**src/rtl/shared_mem_pkg.sv**
```systemverilog
// Shared definitions for the two-core shared-memory arbiter:
// FSM state encoding, core identifiers and the core count.
package shared_mem_pkg;

    typedef enum logic [1:0] {
        IDLE    = 2'd0,
        ISSUE   = 2'd1,
        CAPTURE = 2'd2,
        DONE    = 2'd3
    } state_t;

    localparam logic CORE0   = 1'b0;
    localparam logic CORE1   = 1'b1;
    localparam int   N_CORES = 2;

endpackage

```
**src/rtl/rr_arbiter2.sv**
```systemverilog
// Two-requester grant selection.
// ARB_ROUND_ROBIN_EN defined : ties go to the core not granted most recently.
// ARB_ROUND_ROBIN_EN undefined: fixed priority, core 0 always wins a tie
//                              (the last-grant input is then ignored).
import shared_mem_pkg::*;

module rr_arbiter2 (
    input  logic [N_CORES-1:0] req_i,
    input  logic               last_i,
    output logic [N_CORES-1:0] grant_o
);

`ifdef ARB_ROUND_ROBIN_EN
    // One-hot grant; on a tie favour the core that did not win last time
    always_comb begin
        grant_o = 2'b00;
        if (req_i == 2'b11) begin
            grant_o = (last_i == CORE0) ? 2'b10 : 2'b01;
        end else begin
            grant_o = req_i;
        end
    end
`else
    logic unused_last;
    assign unused_last = last_i;

    // One-hot grant; core 0 has absolute priority
    always_comb begin
        grant_o = 2'b00;
        if (req_i[0]) begin
            grant_o = 2'b01;
        end else if (req_i[1]) begin
            grant_o = 2'b10;
        end
    end
`endif

endmodule

```
**src/rtl/shared_mem_arbiter.sv**
```systemverilog
// Serialises load/store requests from two cores onto a single-port memory
// with one-cycle registered read latency. Each access walks
// IDLE -> ISSUE -> CAPTURE -> DONE; the winner's ack pulses in DONE.
// Tie-break policy is selected by the ARB_ROUND_ROBIN_EN macro.
//
// Handshake: a core raises req with stable addr/we/wdata and holds it until
// it sees ack high for one cycle; it drops req in the following cycle. A req
// still high in the IDLE cycle after ack counts as a fresh request.
import shared_mem_pkg::*;

module shared_mem_arbiter #(
    parameter int ADDR_W = 32,
    parameter int DATA_W = 32
) (
    input  logic              clock,
    input  logic              reset,
    input  logic              req0,
    input  logic              req1,
    input  logic [ADDR_W-1:0] addr0,
    input  logic [ADDR_W-1:0] addr1,
    input  logic              we0,
    input  logic              we1,
    input  logic [DATA_W-1:0] wdata0,
    input  logic [DATA_W-1:0] wdata1,
    output logic              ack0,
    output logic              ack1,
    output logic [DATA_W-1:0] rdata0,
    output logic [DATA_W-1:0] rdata1,
    output logic [ADDR_W-1:0] mem_addr,
    output logic              mem_write_enable,
    output logic [DATA_W-1:0] mem_write_data,
    input  logic [DATA_W-1:0] mem_read_data,
    output state_t            dbg_state_o
);

    state_t              state_q;
    logic                win_q;
    logic                we_q;
    logic [ADDR_W-1:0]   mem_addr_q;
    logic [DATA_W-1:0]   mem_wdata_q;
    logic                ack0_q;
    logic                ack1_q;
    logic [DATA_W-1:0]   rdata0_q;
    logic [DATA_W-1:0]   rdata1_q;

    logic [N_CORES-1:0]  grant;
    logic                last_grant;
    logic                win_d;
    logic                we_d;
    logic [ADDR_W-1:0]   addr_d;
    logic [DATA_W-1:0]   wdata_d;

`ifdef ARB_ROUND_ROBIN_EN
    logic last_q;
    assign last_grant = last_q;
`else
    assign last_grant = CORE1;
`endif

    rr_arbiter2 u_arb (
        .req_i   ({req1, req0}),
        .last_i  (last_grant),
        .grant_o (grant)
    );

    // Mux the winning core's request fields ready for latching in IDLE
    always_comb begin
        win_d   = grant[1] ? CORE1  : CORE0;
        we_d    = grant[1] ? we1    : we0;
        addr_d  = grant[1] ? addr1  : addr0;
        wdata_d = grant[1] ? wdata1 : wdata0;
    end

    // Access sequencer; the memory port registers are loaded at grant time so
    // they are already driving the memory during ISSUE
    always_ff @(posedge clock) begin
        if (reset) begin
            state_q     <= IDLE;
            win_q       <= CORE0;
            we_q        <= 1'b0;
            mem_addr_q  <= '0;
            mem_wdata_q <= '0;
            ack0_q      <= 1'b0;
            ack1_q      <= 1'b0;
            rdata0_q    <= '0;
            rdata1_q    <= '0;
`ifdef ARB_ROUND_ROBIN_EN
            last_q      <= CORE1;
`endif
        end else begin
            ack0_q <= 1'b0;
            ack1_q <= 1'b0;
            case (state_q)
                IDLE: begin
                    if (|grant) begin
                        win_q       <= win_d;
                        we_q        <= we_d;
                        mem_addr_q  <= addr_d;
                        mem_wdata_q <= wdata_d;
`ifdef ARB_ROUND_ROBIN_EN
                        last_q      <= win_d;
`endif
                        state_q     <= ISSUE;
                    end
                end
                ISSUE: begin
                    state_q <= CAPTURE;
                end
                CAPTURE: begin
                    // Read data reflects the pre-write contents for a store
                    if (win_q == CORE1) begin
                        rdata1_q <= mem_read_data;
                        ack1_q   <= 1'b1;
                    end else begin
                        rdata0_q <= mem_read_data;
                        ack0_q   <= 1'b1;
                    end
                    state_q <= DONE;
                end
                DONE: begin
                    state_q <= IDLE;
                end
                default: begin
                    state_q <= IDLE;
                end
            endcase
        end
    end

    // Write strobe only during ISSUE, and never while reset is asserted
    assign mem_write_enable = (state_q == ISSUE) && we_q && !reset;

    assign mem_addr       = mem_addr_q;
    assign mem_write_data = mem_wdata_q;
    assign ack0           = ack0_q;
    assign ack1           = ack1_q;
    assign rdata0         = rdata0_q;
    assign rdata1         = rdata1_q;
    assign dbg_state_o    = state_q;

endmodule

```
**config.mk**
```make
export PLATFORM = asap7
export DESIGN_NAME = shared_mem_arbiter
export DESIGN_NICKNAME = d
export VERILOG_FILES = /design/src/rtl/shared_mem_pkg.sv /design/src/rtl/rr_arbiter2.sv /design/src/rtl/shared_mem_arbiter.sv
export SDC_FILE = /design/constraint.sdc
export NUM_CORES = 1
export LEC_CHECK = 0
export ABC_AREA = 0
export BUFFER_PORTS_ARGS = -buffer_cell BUFx4_ASAP7_75t_R
export CAP_MARGIN = 30
export CELL_PAD_IN_SITES_DETAIL_PLACEMENT = 2
export CELL_PAD_IN_SITES_GLOBAL_PLACEMENT = 2
export CORE_MARGIN = 1
export CORE_UTILIZATION = 25
export CORNER = TC
export CTS_BUF_LIST = BUFx8_ASAP7_75t_R
export DETAILED_ROUTE_END_ITERATION = 16
export MAX_ROUTING_LAYER = M5
export PLACE_DENSITY_LB_ADDON = 0.1
export SYNTH_ARGS = -nofsm -noshare
export SYNTH_HDL_FRONTEND = slang
export SYNTH_SLANG_ARGS = --single-unit
```
**constraint.sdc**
```tcl
# times in ps, capacitances in fF
create_clock -name clock -period 310 [get_ports clock]
set_input_delay 62 -clock clock [delete_from_list [all_inputs] [get_ports clock]]
set_output_delay 62 -clock clock [all_outputs]
set_load 1 [all_outputs]
```
### Word-level counts from Yosys, hierarchy flattened

Index checks and enable logic that the tools add are counted.

| word-level totals | value |
|---|---|
| bits of input ports | 166 |
| logic and storage cells | 34 |
| output and inout port bits | 133 |
| register bits | 134 |

| operators by class | value |
|---|---|
| eq/ne operators | 4 |
| bitwise operators | 2 |
| reduce and logical (&&, ||, !) cells | 9 |
| muxes and demuxes | 10 |

Operator list:

| cell | count |
|---|---|
| $mux W32 | 2 |
| $pmux W2 S4 | 1 |
| $mux W2 | 3 |
| $reduce_and A2 Y1 | 3 |
| $eq A2 B2 Y1 const B | 2 |
| $mux W1 | 4 |
| $reduce_or A2 Y1 | 2 |
| $eq A2 B1 Y1 const B | 1 |
| $logic_and A1 B1 Y1 | 2 |
| $logic_not A2 Y1 | 1 |
| $ne A2 B2 Y1 const B | 1 |
| $not A1 Y1 | 2 |
| $logic_not A1 Y1 | 1 |

### Depth between registers and ports, before layout

Gate-level depths: netlist (run 1).

| logic depth | value |
|---|---|
| depth in word-level cells | 5 |
| depth in mapped cells | 6 |
| depth with buffers taken out | 3 |

### Hierarchy

Synthesis (run 1) repeated with hierarchy kept, for this count alone.

| second synthesis, totals | value |
|---|---|
| cell total of the unflattened synthesis | 746 |
| area total of the unflattened synthesis | 93.997 um^2 |

Modules (own cells, without submodules):

| module | cells an instance | times used | seq. area each (um^2) | area an instance (um^2) |
|---|---|---|---|---|
| shared_mem_arbiter | 743 | 1 | 39.074 | 93.720 |
| rr_arbiter2 | 3 | 1 | 0.000 | 0.277 |

### Least setup slack after synthesis (run 1)

Ideal clock, no wire load.

| timing path | value |
|---|---|
| kind | register to register |
| start point | register state_q[0], in the netlist dbg_state_o[0] |
| end point | register mem_addr_q[0], in the netlist mem_addr[0] |
| arrival | 204.7 ps |
| period minus slack after synthesis | 224.7 ps |
| path buffers | 2 |
| stages on the path, launching flop included | 6 |
| setup time | 20.0 ps |
| setup slack | 85.3 ps |
| required time | 290.0 ps |
| cell sequence | DFFHQNx1 AND2x2 OAI21x1 BUFx3 BUFx3 OA31x2 |

| between the ends | value |
|---|---|
| word-level cells in the longest chain between the ends | 2 |

RTL lines:

| what | line | source |
|---|---|---|
| from (decl) | shared_mem_arbiter.sv:36 | `state_t state_q;` |
| from (signal assigned) | shared_mem_arbiter.sv:78 | `state_q <= IDLE;` |
| from (signal assigned) | shared_mem_arbiter.sv:103 | `state_q <= ISSUE;` |
| from (signal assigned) | shared_mem_arbiter.sv:107 | `state_q <= CAPTURE;` |
| $logic_not A2 Y1 | shared_mem_arbiter.sv:93 | `case (state_q)` |
| $reduce_and A2 Y1 (no line) | -- |  |
| to (signal assigned) | shared_mem_arbiter.sv:98 | `mem_addr_q <= addr_d;` |
| to (decl) | shared_mem_arbiter.sv:39 | `logic [ADDR_W-1:0] mem_addr_q;` |

Every way passes these cells.
A chain may end at the register's enable or synchronous reset.

### Worst setup path in the final report (run 1)

| timing path | value |
|---|---|
| start point | register state_q[0], in the netlist dbg_state_o[0] |
| end point | output port dbg_state_o[0] |

RTL lines:

| what | line | source |
|---|---|---|
| to (decl) | shared_mem_arbiter.sv:33 | `output state_t dbg_state_o` |

No word-level cell between the ends.

==> results of run 1 <==
-- path summary, 6_finish.rpt --
check	slack (ps)	to	start
max	17	dbg_state_o[0]	dbg_state_o[0]$_SDFFE_PP0P_
min	44	mem_write_data[1]$_SDFFE_PP0P_	wdata0[1]
max reg2reg	46	mem_addr[21]$_SDFFE_PP0P_	dbg_state_o[0]$_SDFFE_PP0P_
min reg2reg	76	rdata0[7]$_SDFFE_PP0P_	rdata0[7]$_SDFFE_PP0P_
-- cells by family after synthesis --
| kind of cell | count (synthesis) | share of synthesized area [%] |
|---|---|---|
| AOI/OAI and AO/OA | 262 | 34.8 |
| buffers and inverters | 223 | 13.5 |
| DFF | 134 | 38.5 |
| xor gates and xnor gates | 1 | 0.158 |
| and+or+nand+nor | 140 | 13.0 |
-- registers in the layout, indices dropped and copies added, names as in the netlist --
signal          count
ack0                1
ack1                1
dbg_state_o         2
mem_addr           32
mem_write_data     32
rdata0             32
rdata1             32
we_q                1
win_q               1
-- area by class of cell --
type | count | area share (%)
Multi-Input combinational cell | 403 | 35.6
Timing Repair Buffer | 326 | 24.9
Sequential cell | 134 | 28.7
Clock inverter | 13 | 0.737
Tap cell | 148 | 3.16
Inverter | 138 | 4.51
Clock buffer | 19 | 2.44
-- metal layers --
metal | GRT usage (%) | part of all wire, % | routed length (um)
M5 | 3.31 | 5.9 | 197
M2 | 17.9 | 40 | 1350
M4 | 4.52 | 10 | 342
M6 | - | 0 | 0
M7 | - | 0 | 0
M3 | 15.3 | 44 | 1460
-- repair_timing --
action,in CTS,in global routing
setup endpoints to repair,1,0
resized for setup,1,0
setup buffers,0,0
hold endpoints to repair,0,0
-- worst max-delay path, cell delays in order, from the launching register on --
cell and delay, ps:
DFFHQNx1 81, INVx3 40, BUFx4 43
-- stage by stage --
stage               hold WS [ps]  cell area (sq um)  power, W
CTS                         38.0                136   0.00151
floorplan                   73.3                101  0.000909
global route                37.7                136   0.00155
detailed placement          75.5                132   0.00107
finish                      43.6                136   0.00149
global placement            75.5                132   0.00107
-- power breakdown --
part | switching, W | total, W | internal (W)
sequential | 0.0000157 | 0.000608 | 0.000593
clock | 0.000217 | 0.000440 | 0.000224
combinational | 0.000188 | 0.000441 | 0.000252
-- cell usage in the layout, fill, tap and decap left out --
cell type  netlist  final
INVx2            2      4
BUFx4            0    298
OA211x2         65     65
NAND2x1          1      1
OA21x2         130    130
AO21x1           1      1
OR4x1           65     65
XOR2x2           1      1
BUFx3           13     11
OAI21x1          1      1
BUFx8            0     19
INVx5            0      1
DFFHQNx2         0      1
OR3x1            1      1
BUFx10           0      1
AND2x2           4      4
INVx4            0      6
OA31x2          65     65
AND3x1          69     69
BUFx6f           2     16
INVx1          136    134
INVx3            0      6
DFFHQNx1       134    133
==> run metrics, run 1 <==
Initial DRC Count=56; antenna viol nets, final=0; Worst Skew=3.74 ps; WL/cell=2.84 um; syn nets=926; Antenna diodes=0; vias in the first global route=8167; clock sinks=134; Worst Setup End Kind=output port; vias=8165; fmax=3420 MHz; dpl hpwl=2380 um; pre-CTS setup slack=43.6 ps; Crit Path Category=register to output port; Finished Layout Cells=1181; max-cap violation count=0; first-pass GRT wire length=4930 um; sequential standard cell area=39.1 sq um; synth cell count leaders=INVx1 (136), DFFHQNx1 (134), OA21x2 (130); DR pass1 iterations=4; Primary FF master, synth=DFFHQNx1; cells after synthesis=760; Final period util=94.4%; critical path arrival=231 ps; Clock Tree Buf Depth=2; Critical Path Source Type=register; pin count of the biggest net entering global routing=68; sequential fraction of the synthesis area=38.5%; Area contributors post-synth=DFFHQNx1 (39%), OA31x2 (14%), OA21x2 (13%); Rel. slew slack=61.8%; unrepaired setup endpoints after global routing=no; IO Port Bufs=298; Die Wd=22.1 um; GRT overflow=0; final hold vios=0; gpl congestion=0.585; Cell variety after synth=18; Synth top area share=38.5%; Yosys top cell by area=DFFHQNx1; clk slew on worst S/H paths=17 ps; drc violations=0; Clock Root Buffer=BUFx8; Starting Density=25.3%; ys async rst share=0%; Peak VDD IR=2.58 mV; status=complete, no violations; via/cell ratio=6.91; Pleak=132 nW; worst r2r path cells=4; Cells after DPL=1149; worst skew pair latency=64 ps; endpoints failing setup=0; fin. max-slew vios=0; core area=401 sq um; layout cell share with drive strength beyond 1=60.8%; H-tree depth=4; syn avg cell area=0.133 sq um; CP max FO=20; die area=490 sq um; Fin Setup TNS=0 ps; Fill cells=2259; TritonCTS clock tree=done; cts hold-fix bufs=0; Global Route Usage Sum=10.8%; Crit path required time=248 ps; worst setup margin=17.4 ps; pwr/cell area=10900 mW/mm^2; worst slew pin tran=122 ps; minimum clock period=293 ps; most common cell in the netlist=INVx1; CTS Buf Count=17; # IOs=299; Std-Cell Rows=74; Syn Std Cell Area=101 sq um; Seq cells post-synth=134; Final #Nets=1186; Yosys warnings=1; Final Util=34.0%; total wire length=3350 um; Area growth, synth to finish=34.5%; Chip Height=22.1 um; hold path depth=3; Multi-input gate area=48.6 sq um; HP Class=primary input to register
(Power assumes the default switching activity.)
==> run 2: changes to the inputs <==
--- a/config.mk
+++ b/config.mk
@@ -6,7 +6,6 @@
 export NUM_CORES = 1
 export LEC_CHECK = 0
 export ABC_AREA = 0
-export BUFFER_PORTS_ARGS = -buffer_cell BUFx4_ASAP7_75t_R
 export CAP_MARGIN = 30
 export CELL_PAD_IN_SITES_DETAIL_PLACEMENT = 2
 export CELL_PAD_IN_SITES_GLOBAL_PLACEMENT = 2
@@ -15,6 +14,7 @@
 export CORNER = TC
 export CTS_BUF_LIST = BUFx8_ASAP7_75t_R
 export DETAILED_ROUTE_END_ITERATION = 16
+export DONT_BUFFER_PORTS = 1
 export MAX_ROUTING_LAYER = M5
 export PLACE_DENSITY_LB_ADDON = 0.1
 export SYNTH_ARGS = -nofsm -noshare
==> constraint.sdc (replaced) <==
# times in ps, capacitances in fF
create_clock -name clock -period 290 [get_ports clock]
set_input_delay 58 -clock clock [delete_from_list [all_inputs] [get_ports clock]]
set_output_delay 58 -clock clock [all_outputs]
set_load 1 [all_outputs]
==> run metrics, run 2 (synthesis results as in run 1) <==
status=complete, no violations; Global Route Usage Sum=9.85% (-0.99 points); Hold Crit Start=req0; TritonCTS clock tree=done; Starting Density=25.3% (unchanged); final hold vios=0 (unchanged); Crit Path Category=register to output port; post-route cell area=105 sq um (-23%); most common cell after layout, fill and taps aside=INVx1; Worst Skew=3.73 ps (-0.0122 ps); clk slew on worst S/H paths=16 ps (about the same); vias=7144 (-13%); Worst Setup End Kind=output port; CTS Buf Count=17 (unchanged); worst skew pair latency=64 ps (about the same); core area=401 sq um (unchanged); H-tree depth=4 (unchanged); fin. max-slew vios=0 (unchanged); most frequent cells in the layout=INVx1 (133), DFFHQNx1 (132), OA21x2 (130), AND3x1 (69); gpl congestion=0.610 (+4.3%); Initial DRC Count=75 (+34%); Crit path required time=232 ps (-16 ps); IO Port Bufs=0 (-100%); worst setup margin=11.8 ps (-5.63 ps); first-pass GRT wire length=4400 um (-11%); # IOs=299 (unchanged); critical path arrival=220 ps (-10 ps); clock sinks=134 (unchanged); Critical Path Source Type=register; Final period util=95.9%; Peak VDD IR=2.95 mV (+15%); DR pass1 iterations=5 (+1); pin count of the biggest net entering global routing=71 (+4.4%); Antenna diodes=0 (unchanged); Rel. slew slack=56.8% (-4.9 points); hold path depth=2 (-1); GRT overflow=0 (unchanged); endpoints failing setup=0 (unchanged); drc violations=0 (unchanged); vias in the first global route=6836 (-16%); Area growth, synth to finish=3.19%; Clock Root Buffer=BUFx8; CP max FO=16 (-20%); layout cell share with drive strength beyond 1=44.6% (-16 points); max-cap violation count=0 (unchanged); Clock Tree Buf Depth=2 (unchanged); Chip Height=22.1 um (unchanged); Pleak=85.8 nW (-35%); dpl hpwl=2220 um (-7.0%); via/cell ratio=8.16 (+18%); antenna viol nets, final=0 (unchanged); unrepaired setup endpoints after global routing=no; pwr/cell area=13500 mW/mm^2 (+24%); worst slew pin tran=138 ps (+15.7 ps); die area=490 sq um (unchanged); Die Wd=22.1 um (unchanged); Fin Setup TNS=0 ps (unchanged); pre-CTS setup slack=33.6 ps (-10.1 ps); Worst Setup SP=dbg_state_o[0]$_SDFFE_PP0P_; Final #Nets=880 (-26%); minimum clock period=278 ps; worst r2r path cells=4 (unchanged); WL/cell=3.56 um (+26%); dpl cell area=100 sq um (-24%); total wire length=3120 um (-6.9%); Std-Cell Rows=74 (unchanged); HP Class=primary input to register; fmax=3590 MHz; Crit Reg-Reg Startpoint=dbg_state_o[0]$_SDFFE_PP0P_; cts hold-fix bufs=0 (unchanged)
[run 2: cell type report]
cell class	instances	area, sq um
clock buffer	18	3.15
clock inverter	14	1.04
fill	1958	297
inverter	138	6.17
multi-input combinational	403	48.6
sequential	134	39.1
tap	148	4.32
timing repair buffer	20	2.27
[run 2: per-stage QoR]
stage,util (%),std cells,power [W],hold WS (ps)
2_1_floorplan,-,760,0.000971,73.3
5_1_grt,26.1,875,0.00147,3.29
3_3_place_gp,25.0,843,0.000978,77.1
4_1_cts,26.1,875,0.00144,1.37
3_5_place_dp,25.0,843,0.000982,75.5
6_report,26.1,875,0.00142,7.07
[run 2: critical path, cell delays in order (launching register included)]
cell and delay (ps):
DFFHQNx2 80, INVx4 28, BUFx3 39
[run 2: final timing paths]
kind | end | slack [ps]
setup reg to reg | mem_addr[22]$_SDFFE_PP0P_ | 30
hold / removal | win_q$_SDFFE_PP0P_ | 7
hold reg to reg | rdata1[12]$_SDFFE_PP0P_ | 80
setup / recovery | dbg_state_o[0] | 12
[run 2: report_power, final]
part,total (W),switching [W],internal (W),leakage [nW]
registers,0.000651,0.0000173,0.000634,30.1
logic,0.000307,0.000166,0.000141,50.3
clock network,0.000458,0.000230,0.000228,5.40
[run 2: timing repair]
item / 4_1_cts / 5_1_grt
setup buffers: 0 / 0
setup endpoints to repair: 1 / 1
resized for setup: 2 / 1
[run 2: per-layer routing]
| layer | part of all wire, % | GRT usage [%] | wire length (um) | vias to the layer above |
|---|---|---|---|---|
| M7 | 0 | - | 0 | - |
| M6 | 0 | - | 0 | 0 |
| M5 | 8.7 | 4.14 | 272 | 0 |
| M4 | 14 | 5.28 | 429 | 187 |
| M3 | 41 | 13.3 | 1270 | 540 |
| M2 | 37 | 15.0 | 1150 | 3849 |
| M1 | - | - | - | 2568 |
==> run 3: changes to the inputs <==
==> constraint.sdc (replaced) <==
# times in ps, capacitances in fF
create_clock -name clock -period 280 [get_ports clock]
set_input_delay 56 -clock clock [delete_from_list [all_inputs] [get_ports clock]]
set_output_delay 56 -clock clock [all_outputs]
set_load 1 [all_outputs]
==> run metrics, run 3 (synthesis results as in run 1) <==
drc violations=0 (unchanged); vias in the first global route=6950 (+1.7%); pre-CTS setup slack=25.9 ps (-7.61 ps); first-pass GRT wire length=4440 um (+0.89%); H-tree depth=4 (unchanged); Clock Tree Buf Depth=2 (unchanged); unrepaired setup endpoints after global routing=no; most frequent cells in the layout=INVx1 (134), DFFHQNx1 (133), OA21x2 (130), AND3x1 (69); Area growth, synth to finish=4.51%; dpl hpwl=2260 um (+2.0%); endpoints failing setup=0 (unchanged); Crit path required time=224 ps (-8 ps); Worst Skew=3.69 ps (-0.0367 ps); pwr/cell area=14100 mW/mm^2 (+4.2%); worst setup margin=15.4 ps (+3.60 ps); clk slew on worst S/H paths=18 ps (+2 ps); # IOs=299 (unchanged); total wire length=3120 um (about the same); sequential standard cell area=39.1 sq um (about the same); Fin Setup TNS=0 ps (unchanged); CTS Buf Count=17 (unchanged); vias=7093 (-0.71%); Peak VDD IR=2.97 mV (+0.36%); worst slew pin tran=103 ps (-34.6 ps); max-cap violation count=0 (unchanged); Antenna diodes=0 (unchanged); Std-Cell Rows=74 (unchanged); fin. max-slew vios=0 (unchanged); status=complete, no violations; die area=490 sq um (unchanged); fmax=3780 MHz; Pleak=88.0 nW (+2.5%); Multi-input gate area=48.6 sq um (unchanged); Chip Height=22.1 um (unchanged); Starting Density=25.3% (unchanged); most common cell after layout, fill and taps aside=INVx1; WL/cell=3.52 um (-1.2%); antenna viol nets, final=0 (unchanged); Fill cells=1992 (+1.7%); critical path arrival=209 ps (-12 ps); worst skew pair latency=64 ps (about the same); Final #Nets=890 (+1.1%); core area=401 sq um (unchanged); layout cell share with drive strength beyond 1=45.0% (+0.48 points); Crit Path Category=register to output port; Rel. slew slack=67.7% (+11 points); pin count of the biggest net entering global routing=71 (unchanged); GRT overflow=0 (unchanged); via/cell ratio=8.01 (-1.8%); CP max FO=30 (+14); clock sinks=134 (unchanged); minimum clock period=265 ps; Final period util=94.5%; IO Port Bufs=0 (unchanged); Global Route Usage Sum=9.89% (+0.044 points); post-CTS sizing=0 (-2); gpl congestion=0.607 (-0.46%); Clock Root Buffer=BUFx8; final hold vios=0 (unchanged); Final Util=26.4% (+0.33 points); Critical Path Source Type=register; Worst Setup End Kind=output port; TritonCTS clock tree=done; Die Wd=22.1 um (unchanged); DR pass1 iterations=2 (-3); HP Class=primary input to register; Initial DRC Count=114 (+52%)
run 3: cell count changes in the layout (fill, tap and decap cells not counted):
cell	before	now
BUFx3	12	18
INVx6	1	2
DFFHQNx1	132	133
INVx3	4	3
BUFx8	18	20
INVx4	4	2
DFFHQNx2	2	1
BUFx6f	7	11
INVx1	133	134
INVx5	1	2
INVx2	9	7
run 3: power by group:
part	switching, W	internal, W	leakage, nW
sequential	0.0000169	0.000656	30.1
clock	0.000238	0.000259	5.85
combinational	0.000174	0.000150	52.1
total	0.000429	0.00107	88.0
run 3: what timing repair did:
action | 4_1_cts | 5_1_grt
setup buffers | 0 | 2
endpoints found under the setup margin | 0 | 1
hold buffers | 0 | 0
run 3: through the flow:
step / hold slack, ps / power (W) / std cells / cell area (sq um)
6_report: 11.6 / 0.00149 / 885 / 106
5_1_grt: 5.26 / 0.00155 / 885 / 106
4_1_cts: 0.843 / 0.00151 / 883 / 106
3_5_place_dp: 68.1 / 0.00102 / 851 / 101
3_3_place_gp: 65.8 / 0.00102 / 851 / 101
2_1_floorplan: 73.3 / 0.00101 / 760 / 101
run 3: cell type report:
cell class	count	area share (%)
Clock buffer	20	3.30
Clock inverter	12	0.908
Inverter	138	5.79
Multi-Input combinational cell	403	45.9
Sequential cell	134	36.9
Tap cell	148	4.07
Timing Repair Buffer	30	3.19
run 3: worst max-delay path, cell delays in order, from the launching register on:
cell      delay, ps
DFFHQNx1         65
BUFx3            32
INVx2            13
BUFx6f           27
run 3: worst paths after layout:
kind                               start                           to  slack [ps]  cells past startpoint
max          dbg_state_o[0]$_SDFFE_PP0P_               dbg_state_o[0]          15                      3
min                            addr0[29]    mem_addr[29]$_SDFFE_PP0P_          12                      2
max reg2reg  dbg_state_o[1]$_SDFFE_PP0P_    mem_addr[22]$_SDFFE_PP0P_          18                      5
min reg2reg  dbg_state_o[0]$_SDFFE_PP0P_  dbg_state_o[0]$_SDFFE_PP0P_          68                      1
run 3: metal layers:
layer,wire [um],track usage (%)
M5,258,3.77
M2,1150,14.8
M3,1270,13.5
M4,432,5.72
M6,0,-
M7,0,-
